<file path="config.mk">
export PLATFORM = ihp-sg13g2
export DESIGN_NAME = debug_instr_seq_flat
export DESIGN_NICKNAME = d
export VERILOG_FILES = /design/src/rtl/debug_seq_pkg.sv /design/src/rtl/debug_instr_seq_if.sv /design/src/rtl/seq_prog_mem.sv /design/src/rtl/debug_instr_seq.sv /design/src/flat_wrapper.sv
export SDC_FILE = /design/constraint.sdc
export NUM_CORES = 1
export LEC_CHECK = 0
export BUFFER_PORTS_ARGS = -buffer_cell sg13g2_buf_4
export CAP_MARGIN = 10
export CELL_PAD_IN_SITES_DETAIL_PLACEMENT = 0
export CELL_PAD_IN_SITES_GLOBAL_PLACEMENT = 1
export CORE_MARGIN = 17
export CORE_UTILIZATION = 40
export DETAILED_ROUTE_END_ITERATION = 7
export GPL_TIMING_DRIVEN = 0
export PLACE_DENSITY_LB_ADDON = 0.05
export SLEW_MARGIN = 20
export SYNTH_ARGS = -nofsm -noshare
export SYNTH_HDL_FRONTEND = slang
export SYNTH_SLANG_ARGS = --single-unit
</file>
<file path="constraint.sdc">
create_clock -name clk_i -period 1.5 [get_ports clk_i]
set_clock_uncertainty 0.15 [all_clocks]
set_input_delay 0.3 -clock clk_i [delete_from_list [all_inputs] [get_ports clk_i]]
set_output_delay 0.3 -clock clk_i [all_outputs]
set_load 0.02 [all_outputs]
</file>
<file path="src/rtl/debug_seq_pkg.sv">
// Shared types and constants for the debug instruction sequencer.
package debug_seq_pkg;

    typedef enum logic [1:0] {
        IDLE = 2'd0,
        RUN  = 2'd1,
        DONE = 2'd2
    } seq_state_e;

    localparam logic [31:0] SEQ_NOP = 32'h0000_0000;

endpackage

</file>
<file path="src/rtl/debug_instr_seq_if.sv">
// Host-side bus of the debug instruction sequencer: program load, replay control and CPU-facing outputs.
interface debug_instr_seq_if #(
    parameter int unsigned DATAWIDTH = 32,
    parameter int unsigned DEPTH     = 16
);
    localparam int unsigned CW = $clog2(DEPTH + 1);

    logic                 wr_en_i;
    logic [DATAWIDTH-1:0] wr_data_i;
    logic                 clear_i;
    logic                 start_i;
    logic                 stop_i;
    logic                 loop_i;
    logic                 stall_i;
    logic [DATAWIDTH-1:0] instr_o;
    logic                 instr_valid_o;
    logic                 busy_o;
    logic                 done_o;
    logic [CW-1:0]        count_o;
    logic                 full_o;

    modport master (
        output wr_en_i, wr_data_i, clear_i, start_i, stop_i, loop_i, stall_i,
        input  instr_o, instr_valid_o, busy_o, done_o, count_o, full_o
    );

    modport slave (
        input  wr_en_i, wr_data_i, clear_i, start_i, stop_i, loop_i, stall_i,
        output instr_o, instr_valid_o, busy_o, done_o, count_o, full_o
    );

endinterface

</file>
<file path="src/rtl/seq_prog_mem.sv">
// Program storage: DEPTH x DATAWIDTH register array, one synchronous write port, one combinational read port.
module seq_prog_mem #(
    parameter int unsigned DATAWIDTH = 32,
    parameter int unsigned DEPTH     = 16,
    localparam int unsigned AW       = $clog2(DEPTH)
) (
    input  logic                 clk_i,
    input  logic                 we_i,
    input  logic [AW-1:0]        waddr_i,
    input  logic [DATAWIDTH-1:0] wdata_i,
    input  logic [AW-1:0]        raddr_i,
    output logic [DATAWIDTH-1:0] rdata_o
);

    // Contents deliberately survive reset; only the fill count is cleared.
    logic [DATAWIDTH-1:0] mem_q [DEPTH];

    always_ff @(posedge clk_i) begin
        if (we_i) begin
            mem_q[waddr_i] <= wdata_i;
        end
    end

    assign rdata_o = mem_q[raddr_i];

endmodule

</file>
<file path="src/rtl/debug_instr_seq.sv">
// Debug instruction sequencer: loads a small program and replays it one word per cycle (one-shot or loop).
// Optional SEQ_LOOP_CNT_EN adds a saturating wrap counter on loops_o.
module debug_instr_seq
    import debug_seq_pkg::*;
#(
    parameter int unsigned          DATAWIDTH = 32,
    parameter int unsigned          DEPTH     = 16,
    parameter logic [DATAWIDTH-1:0] NOP_INSTR = DATAWIDTH'(SEQ_NOP)
) (
    input  logic            clk_i,
    input  logic            rst_ni,
    debug_instr_seq_if.slave bus
`ifdef SEQ_LOOP_CNT_EN
    ,
    output logic [15:0]     loops_o
`endif
);

    localparam int unsigned AW = $clog2(DEPTH);
    localparam int unsigned CW = $clog2(DEPTH + 1);

    seq_state_e           state_q, state_d;
    logic [CW-1:0]        count_q, count_d;
    logic [AW-1:0]        rd_ptr_q, rd_ptr_d;
    logic                 loop_q, loop_d;
    logic                 last_q, last_d;
    logic [DATAWIDTH-1:0] instr_q, instr_d;
    logic                 valid_q, valid_d;
    logic                 done_q, done_d;
`ifdef SEQ_LOOP_CNT_EN
    logic [15:0]          loops_q, loops_d;
`endif

    logic                 mem_we;
    logic [DATAWIDTH-1:0] mem_rdata;
    logic                 full;

    assign full = (count_q == CW'(DEPTH));

    seq_prog_mem #(
        .DATAWIDTH (DATAWIDTH),
        .DEPTH     (DEPTH)
    ) u_mem (
        .clk_i   (clk_i),
        .we_i    (mem_we),
        .waddr_i (count_q[AW-1:0]),
        .wdata_i (bus.wr_data_i),
        .raddr_i (rd_ptr_q),
        .rdata_o (mem_rdata)
    );

    always_comb begin
        state_d  = state_q;
        count_d  = count_q;
        rd_ptr_d = rd_ptr_q;
        loop_d   = loop_q;
        last_d   = last_q;
        instr_d  = instr_q;
        valid_d  = valid_q;
        done_d   = 1'b0;
        mem_we   = 1'b0;
`ifdef SEQ_LOOP_CNT_EN
        loops_d  = loops_q;
`endif
        unique case (state_q)
            IDLE: begin
                instr_d = NOP_INSTR;
                valid_d = 1'b0;
                if (bus.start_i) begin
`ifdef SEQ_LOOP_CNT_EN
                    loops_d = '0;
`endif
                    if (count_q != '0) begin
                        state_d  = RUN;
                        rd_ptr_d = '0;
                        loop_d   = bus.loop_i;
                        last_d   = 1'b0;
                    end else begin
                        state_d = DONE;
                        done_d  = 1'b1;
                    end
                end else if (bus.clear_i) begin
                    count_d = '0;
                end else if (bus.wr_en_i && !full) begin
                    mem_we  = 1'b1;
                    count_d = count_q + CW'(1);
                end
            end
            RUN: begin
                // last_q marks that the final one-shot entry is already on instr_o.
                if (bus.stop_i || (!bus.stall_i && last_q)) begin
                    state_d = DONE;
                    done_d  = 1'b1;
                    instr_d = NOP_INSTR;
                    valid_d = 1'b0;
                end else if (!bus.stall_i) begin
                    instr_d = mem_rdata;
                    valid_d = 1'b1;
                    if (CW'(rd_ptr_q) == count_q - CW'(1)) begin
                        if (loop_q) begin
                            rd_ptr_d = '0;
`ifdef SEQ_LOOP_CNT_EN
                            if (loops_q != 16'hFFFF) begin
                                loops_d = loops_q + 16'd1;
                            end
`endif
                        end else begin
                            last_d = 1'b1;
                        end
                    end else begin
                        rd_ptr_d = rd_ptr_q + AW'(1);
                    end
                end
            end
            DONE: begin
                state_d = IDLE;
                instr_d = NOP_INSTR;
                valid_d = 1'b0;
            end
            default: begin
                state_d = IDLE;
                instr_d = NOP_INSTR;
                valid_d = 1'b0;
            end
        endcase
    end

    always_ff @(posedge clk_i or negedge rst_ni) begin
        if (!rst_ni) begin
            state_q  <= IDLE;
            count_q  <= '0;
            rd_ptr_q <= '0;
            loop_q   <= 1'b0;
            last_q   <= 1'b0;
            instr_q  <= NOP_INSTR;
            valid_q  <= 1'b0;
            done_q   <= 1'b0;
`ifdef SEQ_LOOP_CNT_EN
            loops_q  <= '0;
`endif
        end else begin
            state_q  <= state_d;
            count_q  <= count_d;
            rd_ptr_q <= rd_ptr_d;
            loop_q   <= loop_d;
            last_q   <= last_d;
            instr_q  <= instr_d;
            valid_q  <= valid_d;
            done_q   <= done_d;
`ifdef SEQ_LOOP_CNT_EN
            loops_q  <= loops_d;
`endif
        end
    end

    assign bus.instr_o       = instr_q;
    assign bus.instr_valid_o = valid_q;
    assign bus.busy_o        = (state_q == RUN);
    assign bus.done_o        = done_q;
    assign bus.count_o       = count_q;
    assign bus.full_o        = full;
`ifdef SEQ_LOOP_CNT_EN
    assign loops_o           = loops_q;
`endif

endmodule

</file>
<file path="src/flat_wrapper.sv">
// flat-port wrapper written by rule: the top's interface ports become plain ports
module debug_instr_seq_flat import debug_seq_pkg::*;
#(
    parameter int unsigned          DATAWIDTH = 32,
    parameter int unsigned          DEPTH     = 16,
    parameter logic [DATAWIDTH-1:0] NOP_INSTR = DATAWIDTH'(SEQ_NOP)
)
  (clk_i, rst_ni, bus_wr_en_i, bus_wr_data_i, bus_clear_i, bus_start_i, bus_stop_i, bus_loop_i, bus_stall_i, bus_instr_o, bus_instr_valid_o, bus_busy_o, bus_done_o, bus_count_o, bus_full_o);
  debug_instr_seq_if #(.DATAWIDTH(DATAWIDTH), .DEPTH(DEPTH)) bus_i ();
  input  logic clk_i;
  input  logic rst_ni;
  input wire logic [$bits(bus_i.wr_en_i)-1:0] bus_wr_en_i;
  input wire logic [$bits(bus_i.wr_data_i)-1:0] bus_wr_data_i;
  input wire logic [$bits(bus_i.clear_i)-1:0] bus_clear_i;
  input wire logic [$bits(bus_i.start_i)-1:0] bus_start_i;
  input wire logic [$bits(bus_i.stop_i)-1:0] bus_stop_i;
  input wire logic [$bits(bus_i.loop_i)-1:0] bus_loop_i;
  input wire logic [$bits(bus_i.stall_i)-1:0] bus_stall_i;
  output wire logic [$bits(bus_i.instr_o)-1:0] bus_instr_o;
  output wire logic [$bits(bus_i.instr_valid_o)-1:0] bus_instr_valid_o;
  output wire logic [$bits(bus_i.busy_o)-1:0] bus_busy_o;
  output wire logic [$bits(bus_i.done_o)-1:0] bus_done_o;
  output wire logic [$bits(bus_i.count_o)-1:0] bus_count_o;
  output wire logic [$bits(bus_i.full_o)-1:0] bus_full_o;
  assign bus_i.wr_en_i = bus_wr_en_i;
  assign bus_i.wr_data_i = bus_wr_data_i;
  assign bus_i.clear_i = bus_clear_i;
  assign bus_i.start_i = bus_start_i;
  assign bus_i.stop_i = bus_stop_i;
  assign bus_i.loop_i = bus_loop_i;
  assign bus_i.stall_i = bus_stall_i;
  assign bus_instr_o = bus_i.instr_o;
  assign bus_instr_valid_o = bus_i.instr_valid_o;
  assign bus_busy_o = bus_i.busy_o;
  assign bus_done_o = bus_i.done_o;
  assign bus_count_o = bus_i.count_o;
  assign bus_full_o = bus_i.full_o;
  debug_instr_seq #(.DATAWIDTH(DATAWIDTH), .DEPTH(DEPTH), .NOP_INSTR(NOP_INSTR)) u_core (.clk_i(clk_i), .rst_ni(rst_ni), .bus(bus_i));
endmodule
</file>
==> impl_results.md, run 1 <==
* Worst slew margin at slightly above 80%
* Initial antenna violation count at 1
* Clock Path Buffers at 3
* Net switching power at between 10 and 15 mW
* Clock sinks at 559
* Die width at 381 microns
* Number of diodes at 0
* Crit path capture type: flop
* Ys Warns at 1
* Peak Freq at around 520 MHz
* Worst-Margin Slew at 0.490 ns
* Remaining routing DRC violations at 0
* Synth Area per Inst at 24.5 sq um
* Hold Crit Class: in -> reg
* WP buf/inv at 14
* Final #Nets at 2971
* Switching Share at 22.0%
* Fin util at 55.6%
* R2R cell count at 18
* Area growth syn-to-layout at 37.5%
* Dpl ws at -1.84 ns
* Slowest-stage cell, CP: dfrbpq_2
* Worst hold stages at 2
* Pint at 37.9 mW
* Die H at around 380 microns
* Std cell rows at 91
* Slew Limit Fails at 0
* Crit path time final at 1.91 ns
* Cell Area, Placed at about 54000 sq um
* Final setup violation count at 553
* Ys flop type: dfrbpq_1
* H-tree depth at 4
* Mapped Area at approximately 48000 sq um
* CP top delay family: buffers and inverters
* Worst skew pair latency at ~0.34 ns
* DRT Pass-1 Iters at 5
* Tapcell count at 0
* RSZ-0062 raised after global routing: true
* Gpl congestion at 0.468
* Pins over their fanout limit at 1
* Final TNS setup at -118.04 ns
* Clock slew at reported path FFs at 0.03 ns
* Cell repeated most along the worst path: buf_1
* Synthesized netlist cell count at 1971
* Max Fanout on Critical Path at 3
* Yosys top cell area share at between 50% and 60%
* Final Instance Area at between 60000 and 70000 sq um
* Boundary pin count at 81
* Root Buffer: buf_16
* Hold Fails Final Rpt at 0
* VDD IR-drop max at 25.7 mV
* Arrival time at the worst endpoint at 1.98 ns
* Post-synth top cells: mux2_1 (580), dfrbpq_1 (559), nor2_1 (113)
* Min setup slack post-route at -0.407 ns
* Critical path required time at 1.57 ns
* Starting density of the core at between 40% and 50%
* Largest net degree at the start of global routing at 17
* Seq/Total Area, Yosys at 56.8%
* #FFs+latches synth at 559
* Count leader, synth: mux2_1
* CTS buffer count at 87
* HPWL Detailed at 107 mm
* Leakage at 3960 nW
* Final ANT Viol Nets at 0
* Clock share of power at 29.3%
* Grt total ovfl at 0
* CP max stage delay at approximately 0.21 ns
* Share of cells above drive strength 1 at 18.4%
* # port buffers at 45
* Core footprint at 119000 sq um
* MaxCap Viol Count at 0
* Top cells by area, synth: dfrbpq_1 (57%), mux2_1 (22%), mux4_1 (5.8%)
* Crit-path cells: or3_1 > nor3_2 > buf_2 > buf_1 > buf_1 > buf_1 > buf_1 > buf_1 > buf_1 > buf_1 > buf_1 > buf_1 > buf_1 > buf_1 > buf_1 > buf_1 > nand3_1 > nand2_1
* Via count at 18500
* First-pass GRT wire length at between 150 and 200 mm
* Period Utilization, post-route at 127%
* Die area at 145000 sq um
* CTS tree: done
* Initial DRC Count at around 1200
* GRT Total Usage at 12.7%
* Post-DR vias/cell at 6.29
* Sequential power share at 48.6%
* Crit path kind: reg -> reg
* WL final at approximately 140 mm
* Routed length per instance at 49.2 microns
* Hold WS at a little over 0.09 ns
* Leading area contributor after synthesis: dfrbpq_1
* Worst Setup Start Kind: flop
* Post-synth cell types at 37
* PD cells at ~730 nW/um^2
* Vias in the first global route at 18900
* Violations in the final reports: fanout limit, setup timing
* Cell count along the critical path at 18
* Comb pwr share at between 20 and 25%
* Status: complete, but fails checks
==> placed cells by master, fill, tap and decap left out, types with 6 or more instances in the layout <==
master / synthesis / routed
buf_16: 9 / 249
tiehi: 1 / 512
nor2_2: 0 / 6
nand4_1: 13 / 13
mux2_1: 580 / 580
buf_8: 32 / 117
o21ai_1: 108 / 108
nand2b_1: 28 / 27
nor3_1: 13 / 12
a21oi_1: 58 / 51
buf_1: 97 / 186
a21o_1: 10 / 10
a221oi_1: 11 / 11
a22oi_1: 16 / 16
mux4_1: 74 / 74
nor3_2: 5 / 6
nand2_1: 52 / 48
buf_2: 62 / 47
and2_1: 15 / 15
dfrbpq_1: 559 / 554
nor2_1: 113 / 107
inv_1: 25 / 22
nand2_2: 2 / 6
buf_4: 21 / 78
a21oi_2: 0 / 7
nand3_1: 37 / 37
==> repair_timing <==
action                                  CTS  global route
setup buffers                            54           130
gates resized for setup                 474           273
pin swaps                                29            31
endpoints found under the hold margin     1             0
hold buffers                              1             0
endpoints found under the setup margin  567           562
==> worst reg2reg max path, stage by stage, from the launching register on <==
cell	delay, ns
dfrbpq_2	0.21
or3_1	0.20
nor3_2	0.15
buf_2	0.11
buf_1	0.06
buf_1	0.06
buf_1	0.07
buf_1	0.06
buf_1	0.07
buf_1	0.06
buf_1	0.06
buf_1	0.06
buf_1	0.07
buf_1	0.07
buf_1	0.07
buf_1	0.06
buf_1	0.07
nand3_1	0.07
nand2_1	0.05
==> flip-flops by register name, indices dropped and copies added, names as in the netlist <==
| name | cells |
|---|---|
| u_core.bus.instr_o | 32 |
| u_core.bus.done_o | 1 |
| u_core.u_mem.mem_q | 512 |
| u_core.rd_ptr_q | 4 |
| u_core.bus.instr_valid_o | 1 |
| u_core.bus.count_o | 5 |
| u_core.last_q | 1 |
| u_core.loop_q | 1 |
| u_core.state_q | 2 |
==> power by group through the flow <==
stage,registers (mW),clock network [mW],logic (mW)
floorplan,23.5,0,5.35
global placement,23.7,0,7.96
detailed placement,23.7,0,8.64
CTS,23.6,14.3,10.4
global route,23.7,14.8,11.3
finish,23.6,14.2,10.7
==> routing by layer <==
metal   vias to the layer above  wire length, microns  global-route usage (%)
Metal1                     8985                     -                       -
Metal2                     9010                 72200                    29.9
Metal3                      498                 65400                    21.1
Metal4                       13                  6980                   0.936
Metal5                        -                   124                       0
==> kinds of logic after synthesis <==
| group | synth area share [%] |
|---|---|
| multiplexers | 27.7 |
| flip-flops | 56.8 |
| AO/OA/AOI/OAI | 4.08 |
| buffers and inverters | 6.00 |
| XOR/XNOR | 0.120 |
| other | 0.0150 |
| AND/OR/NAND/NOR | 5.34 |
==> final timing paths <==
| path | to | startpoint | slack, ns |
|---|---|---|---|
| max in group asynchronous | u_core.bus.instr_o[29]$_DFFE_PN0P_ | rst_ni | -0.14 |
| setup / recovery | u_core.bus.count_o[0]$_DFFE_PN0P_ | u_core.state_q[0]$_DFFE_PN0P_ | -0.41 |
| hold reg to reg | u_core.bus.instr_o[13]$_DFFE_PN0P_ | u_core.bus.instr_o[13]$_DFFE_PN0P_ | 0.15 |
| min in group asynchronous | u_core.bus.instr_o[8]$_DFFE_PN0P_ | rst_ni | 0.44 |
| setup reg to reg | u_core.bus.count_o[0]$_DFFE_PN0P_ | u_core.state_q[0]$_DFFE_PN0P_ | -0.41 |
| hold / removal | u_core.u_mem.mem_q[6][28]$_DFFE_PP_ | bus_wr_data_i[28] | 0.09 |
==> layout make-up <==
type / count / area [sq um]
Timing Repair Buffer: 376 / 8300
Buffer: 205 / 4270
Inverter: 28 / 172
Fill cell: 5917 / 52900
Sequential cell: 559 / 27400
Multi-Input combinational cell: 1162 / 18100
Clock buffer: 97 / 4400
Tie cell: 512 / 3720
Clock inverter: 1 / 5.44
==> per-stage QoR <==
step                      total power, mW  std cells
after detailed placement             32.4       2686
after global placement               31.6       2527
after global routing                 49.8       2940
after floorplan                      28.9       2482
after CTS                            48.2       2832
final                                48.6       2940
(Power assumes the default switching activity.)
==> run 2, diff against run 1 <==
--- a/config.mk
+++ b/config.mk
@@ -10,10 +10,11 @@
 export CELL_PAD_IN_SITES_DETAIL_PLACEMENT = 0
 export CELL_PAD_IN_SITES_GLOBAL_PLACEMENT = 1
 export CORE_MARGIN = 17
-export CORE_UTILIZATION = 40
+export CORE_UTILIZATION = 36
 export DETAILED_ROUTE_END_ITERATION = 7
 export GPL_TIMING_DRIVEN = 0
 export PLACE_DENSITY_LB_ADDON = 0.05
+export SETUP_SLACK_MARGIN = 0.3
 export SLEW_MARGIN = 20
 export SYNTH_ARGS = -nofsm -noshare
 export SYNTH_HDL_FRONTEND = slang
==> constraint.sdc (replaced) <==
create_clock -name clk_i -period 1.5 [get_ports clk_i]
set_clock_uncertainty 0.15 [all_clocks]
set_input_delay 0.3 -clock clk_i [delete_from_list [all_inputs] [get_ports clk_i]]
set_output_delay 0.3 -clock clk_i [all_outputs]
set_load 0.01 [all_outputs]
==> run 2 against run 1 <==
Against the previous run:
- the flow still finishes with violations (fanout limit, setup timing)
- combinational power increased by 8%
- core utilization decreased by 5.1 points
- sequential power about the same
- clock power about the same
- critical endpoint is now u_core.u_mem.mem_q[13][18]$_DFFE_PP_
==> impl_results.md, run 2 (synthesized netlist as in run 1, its figures left out) <==
* Clock sinks at 559 (unchanged)
* WL final at 153 mm (+5.5%)
* Final ANT Viol Nets at 0 (unchanged)
* FF/Latch Area at 27400 sq um (about the same)
* H-tree depth at 4 (unchanged)
* Metal2 WL at 75.9 mm (+5.1%)
* Leading cell type in the layout, fill and taps excluded: mux2_1
* # placed instances at 2685 (-0.037%)
* Die H at 400 microns (+4.9%)
* Initial antenna violation count at 1 (unchanged)
* Starting density of the core at 36.4% (-4.1 points)
* Initial DRC Count at 1137 (-7.0%)
* Std cell rows at 96 (+5.5%)
* Die width at 400 microns (+4.9%)
* Crit path capture type: flop
* CTS buffer count at 87 (unchanged)
* Fin util at 50.6% (-5.1 points)
* Boundary pin count at 81 (unchanged)
* Fillcell total at 6975 (+18%)
* Final setup violation count at 554 (+0.18%)
* # port buffers at 45 (unchanged)
* Metal4 WL post-DR at 7.07 mm (+1.4%)
* Worst-Margin Slew at 0.511 ns (+0.0207 ns)
* Die area at 160000 sq um (+10%)
* Most frequent cells in the layout: mux2_1 (580), dfrbpq_1 (555), tiehi (512)
* Crit path kind: reg -> reg
* WL Metal3 at 69.2 mm (+5.7%)
* Violations in the final reports: fanout limit, setup timing
* Vias in the first global route at 19200 (+1.3%)
* DRT Pass-1 Iters at 4 (-1)
* Max Fanout on Critical Path at 8 (+5)
* Worst slew margin at 79.6% (-0.83 points)
* Status: complete, but fails checks
* Number of diodes at 0 (unchanged)
* Worst skew pair latency at 0.35 ns (about the same)
* Reg-to-reg setup timing slack at -0.54 ns (-0.13 ns)
* Pins over their fanout limit at 1 (unchanged)
* Final #Nets at 2962 (-0.30%)
* Max FFs per register at 512 (unchanged)
* Min setup slack post-route at -0.542 ns (-0.135 ns)
* R2R cell count at 17 (-1)
* Slew Limit Fails at 0 (unchanged)
* Root Buffer: buf_16
* Critical path required time at 1.57 ns (about the same)
* Clock slew at reported path FFs at 0.02 ns (about the same)
* Period Utilization, post-route at 136% (+9.0 points)
* Non-filler cells, final at 2931 (-0.31%)
* Arrival time at the worst endpoint at 2.11 ns (+0.13 ns)
* Most flop-heavy register: u_core.u_mem.mem_q
* HPWL Detailed at 113 mm (+5.7%)
* Via count at 18500 (+0.11%)
* Clock Path Buffers at 3 (unchanged)
* Hold Fails Final Rpt at 0 (unchanged)
* Crit path time final at 2.04 ns (+0.135 ns)
* Remaining routing DRC violations at 0 (unchanged)
* Hold WS at 0.0803 ns (-0.0131 ns)
* Total power at 49.4 mW (+1.6%)
* MaxCap Viol Count at 0 (unchanged)
* First-pass GRT wire length at 201 mm (+5.2%)
* Area of the multi-input gates at 18200 sq um (+0.50%)
* Area growth syn-to-layout at 39.0%
* Core footprint at 133000 sq um (+11%)
* Leakage at 4760 nW (+20%)
* Grt total ovfl at 0 (unchanged)
* Tapcell count at 0 (unchanged)
* GRT Total Usage at 12.3% (-0.49 points)
* PD cells at 736 nW/um^2 (+0.55%)
* VDD IR-drop max at 17.6 mV (-32%)
* Final TNS setup at -204.52 ns (-86.48 ns)
* Routed length per instance at 52.1 microns (+5.9%)
* Post-DR vias/cell at 6.32 (+0.42%)
* Largest net degree at the start of global routing at 17 (unchanged)
* Peak Freq at 490 MHz (-6.6%)
* RSZ-0062 raised after global routing: true
* Worst Setup Start Kind: flop
* Worst hold stages at 2 (unchanged)
* CTS tree: done
* Gpl congestion at 0.457 (-2.5%)
* Share of cells above drive strength 1 at 19.5% (+1.1 points)
* Hold Crit Class: in -> reg
## run 2: cell type report
cell class	instances	share of cell area [%]
sequential	559	40.9
multi-input combinational	1162	27.1
timing repair buffer	351	11.9
buffer	221	7.75
clock buffer	97	6.56
tie	512	5.54
inverter	28	0.273
clock inverter	1	0.00812
## run 2: per-layer routing
metal | vias to the layer above | part of all wire, % | track usage, %
Metal1 | 8988 | - | -
Metal2 | 8995 | 50 | 28.4
Metal3 | 521 | 45 | 20.3
Metal4 | 22 | 4.6 | 1.09
Metal5 | - | 0.42 | 0.153
## run 2: what timing repair did
item                       4_1_cts  5_1_grt
hold endpoints to repair         3        0
setup buffers                  103       42
gates resized for setup        564       96
pin swaps                       47       19
hold buffers                     3        0
setup endpoints to repair      603      614
## run 2: where the power goes
part | switching, mW | total (mW) | internal, mW
combinational | 5.37 | 11.6 | 6.19
sequential | 0.679 | 23.6 | 22.9
clock | 4.86 | 14.2 | 9.39
## run 2: stage by stage
stage / setup WS [ns] / instance area, sq um
after floorplan: -0.0726 / 53200
after global placement: -0.608 / 53900
after detailed placement: -1.82 / 55000
after CTS: -0.536 / 65500
after global routing: -0.634 / 67000
final: -0.542 / 67000
## run 2: path summary, 6_finish.rpt
check,from,end
worst max-delay path,u_core.state_q[0]$_DFFE_PN0P_,u_core.u_mem.mem_q[13][18]$_DFFE_PP_
worst min-delay path,bus_wr_data_i[24],u_core.u_mem.mem_q[6][24]$_DFFE_PP_
worst max register to register,u_core.state_q[0]$_DFFE_PN0P_,u_core.u_mem.mem_q[13][18]$_DFFE_PP_
worst min register to register,u_core.bus.instr_o[15]$_DFFE_PN0P_,u_core.bus.instr_o[15]$_DFFE_PN0P_
max in group asynchronous,rst_ni,u_core.bus.count_o[3]$_DFFE_PN0P_
min in group asynchronous,rst_ni,u_core.bus.instr_o[8]$_DFFE_PN0P_
## run 2: worst max-delay path, stage by stage (launching register included)
cell and delay (ns):
dfrbpq_1 0.18, buf_8 0.08, buf_16 0.07, or3_1 0.14, buf_8 0.08, nor3_2 0.09, buf_8 0.11, buf_16 0.07
buf_2 0.08, buf_8 0.07, nand2_2 0.08, buf_1 0.10, nor3_2 0.10, buf_8 0.13, buf_16 0.08, buf_16 0.07
buf_16 0.08, mux2_1 0.16
==> run 3, diff against run 2 <==
--- a/config.mk
+++ b/config.mk
@@ -14,7 +14,7 @@
 export DETAILED_ROUTE_END_ITERATION = 7
 export GPL_TIMING_DRIVEN = 0
 export PLACE_DENSITY_LB_ADDON = 0.05
-export SETUP_SLACK_MARGIN = 0.3
+export SETUP_SLACK_MARGIN = 0.05
 export SLEW_MARGIN = 20
 export SYNTH_ARGS = -nofsm -noshare
 export SYNTH_HDL_FRONTEND = slang
==> run 3 against run 2 <==
Against the previous run:
- final area shrank 4.3%
- maximum frequency shrank 9.4%
- first-iteration DRC count grew 11%
- core utilization shrank 2.2 points
- the run still ends with fanout limit, setup timing unresolved
- hold slack gained 0.0023 ns
- wire length shrank 5.8%
==> impl_results.md, run 3 (synthesized netlist as in run 1, its figures left out) <==
* First-pass GRT wire length at 192 mm (-4.6%)
* Crit path capture type: flop
* Dpl ws at -1.92 ns (-0.102 ns)
* Grt total ovfl at 0 (unchanged)
* Final ANT Viol Nets at 0 (unchanged)
* DRT Pass-1 Iters at 5 (+1)
* H-tree depth at 4 (unchanged)
* Leakage at 4850 nW (+1.9%)
* Metal4 WL post-DR at 4.73 mm (-33%)
* GRT Total Usage at 11.6% (-0.68 points)
* # placed instances at 2686 (+0.037%)
* Worst Setup Start Kind: flop
* Clock slew at reported path FFs at 0.03 ns (about the same)
* Area growth syn-to-layout at 33.1%
* Crit path time final at 2.25 ns (+0.211 ns)
* Max Fanout on Critical Path at 8 (unchanged)
* WL final at 144 mm (-5.8%)
* Hold Crit Class: in -> reg
* Most frequent cells in the layout: mux2_1 (580), dfrbpq_1 (555), tiehi (512)
* Worst-Margin Slew at 0.646 ns (+0.135 ns)
* Via count at 18100 (-2.3%)
* Period Utilization, post-route at 150% (+14 points)
* Root Buffer: buf_16
* Worst slew margin at 74.2% (-5.4 points)
* Die H at 400 microns (unchanged)
* Initial DRC Count at 1264 (+11%)
* WP buf/inv at 8 (-4)
* Total power at 48.2 mW (-2.3%)
* CTS buffer count at 87 (unchanged)
* Starting density of the core at 36.4% (unchanged)
* Slew Limit Fails at 0 (unchanged)
* FF/Latch Area at 27400 sq um (unchanged)
* Final #Nets at 2914 (-1.6%)
* WL Metal3 at 66.4 mm (-3.9%)
* CP top delay family: simple AND/OR/NAND/NOR gates
* Non-filler cells, final at 2885 (-1.6%)
* Routed length per instance at 49.9 microns (-4.3%)
* Reg-to-reg setup timing slack at -0.75 ns (-0.21 ns)
* Leading cell type in the layout, fill and taps excluded: mux2_1
* Tapcell count at 0 (unchanged)
* Remaining routing DRC violations at 0 (unchanged)
* Min setup slack post-route at -0.753 ns (-0.211 ns)
* Max FFs per register at 512 (unchanged)
* Initial antenna violation count at 2 (+1)
* Std cell rows at 96 (unchanged)
* Area of the multi-input gates at 18000 sq um (-0.75%)
* Clock Path Buffers at 3 (unchanged)
* Post-DR vias/cell at 6.27 (-0.75%)
* Most flop-heavy register: u_core.u_mem.mem_q
* Critical path required time at 1.57 ns (about the same)
* Slowest-stage cell, CP: nor4_2
* Share of cells above drive strength 1 at 17.2% (-2.3 points)
* # port buffers at 45 (unchanged)
* Die width at 400 microns (unchanged)
* Final setup violation count at 575 (+3.8%)
* Boundary pin count at 81 (unchanged)
* Fillcell total at 7178 (+2.9%)
* HPWL Detailed at 106 mm (-5.7%)
* Clock sinks at 559 (unchanged)
* Crit-path cells: buf_8 > or3_1 > buf_8 > nor3_2 > buf_8 > buf_16 > nand2_2 > nor4_2 > buf_8 > buf_16 > buf_16 > buf_16 > mux2_1
* Die area at 160000 sq um (unchanged)
* Peak Freq at 444 MHz (-9.4%)
* CP max stage delay at 0.50 ns (+0.32 ns)
* VDD IR-drop max at 10.2 mV (-42%)
* Worst skew pair latency at 0.34 ns (about the same)
* Arrival time at the worst endpoint at 2.32 ns (+0.21 ns)
* Fin util at 48.4% (-2.2 points)
* Gpl congestion at 0.457 (+0.18%)
* CTS tree: done
* PD cells at 752 nW/um^2 (+2.1%)
* Metal2 WL at 72.7 mm (-4.2%)
* RSZ-0062 raised after global routing: true
* Core footprint at 133000 sq um (unchanged)
* Largest net degree at the start of global routing at 17 (unchanged)
* Pins over their fanout limit at 2 (+1)
* Hold Fails Final Rpt at 0 (unchanged)
* Crit path kind: reg -> reg
* Vias in the first global route at 18800 (-1.9%)
* Violations in the final reports: fanout limit, setup timing
* Status: complete, but fails checks
* Final TNS setup at -251.58 ns (-47.07 ns)
* MaxCap Viol Count at 0 (unchanged)
run 3: cell count changes in the layout (fill, tap and decap cells not counted), sizes merged:
cell         previous run  this run
antennanp               0         2
buf                   666       619
dlygate4sd3             3         2
run 3: final timing paths:
| check | startpoint | endpoint | cells past startpoint |
|---|---|---|---|
| worst max-delay path | u_core.state_q[1]$_DFFE_PN0P_ | u_core.u_mem.mem_q[2][26]$_DFFE_PP_ | 13 |
| worst min-delay path | bus_wr_data_i[28] | u_core.u_mem.mem_q[6][28]$_DFFE_PP_ | 2 |
| worst max register to register | u_core.state_q[1]$_DFFE_PN0P_ | u_core.u_mem.mem_q[2][26]$_DFFE_PP_ | 13 |
| worst min register to register | u_core.bus.instr_o[18]$_DFFE_PN0P_ | u_core.bus.instr_o[18]$_DFFE_PN0P_ | 2 |
| max in group asynchronous | rst_ni | u_core.bus.count_o[2]$_DFFE_PN0P_ | 6 |
| min in group asynchronous | rst_ni | u_core.bus.instr_o[22]$_DFFE_PN0P_ | 2 |
run 3: per-stage QoR:
stage	hold WS, ns	instance area, sq um
2_1_floorplan	0.129	52500
3_3_place_gp	0.147	53100
3_5_place_dp	0.151	54300
4_1_cts	0.00451	62200
5_1_grt	0.0249	64200
6_report	0.0825	64200
run 3: power breakdown:
group	switching (mW)	total, mW	internal, mW
Clock	4.86	14.2	9.39
Sequential	0.682	23.6	22.9
Combinational	5.02	10.4	5.41
Total	10.6	48.2	37.7
run 3: final cells by class:
type,count,share of cell area [%]
clock buffers,97,6.86
diodes,2,0.0170
tie cells,512,5.79
multi-input cells,1162,28.1
clock inverters,1,0.00848
repair buffers,306,9.65
flip-flops and latches,559,42.7
plain buffers,218,6.65
inverters,28,0.274
run 3: repair_timing:
item | CTS | global route
setup endpoints to repair | 579 | 581
pin swaps | 18 | 11
hold buffers | 2 | 0
cloned | 0 | 0
gates resized for setup | 414 | 198
setup buffers | 45 | 56
endpoints found under the hold margin | 3 | 0
run 3: worst reg2reg max path, delay by kind of cell, from the launching register on:
family                 cells  stage delay [ns]
and+or+nand+nor            4             0.83
buffers and inverters      8             0.81
DFF                        1             0.18
muxes                      1             0.17
run 3: metal layers:
metal	vias up	part of all wire, %	GRT usage (%)
Metal5	-	0.023	0
Metal4	4	3.3	0.601
Metal3	420	46	19.4
Metal2	8797	51	27.0
Metal1	8878	-	-
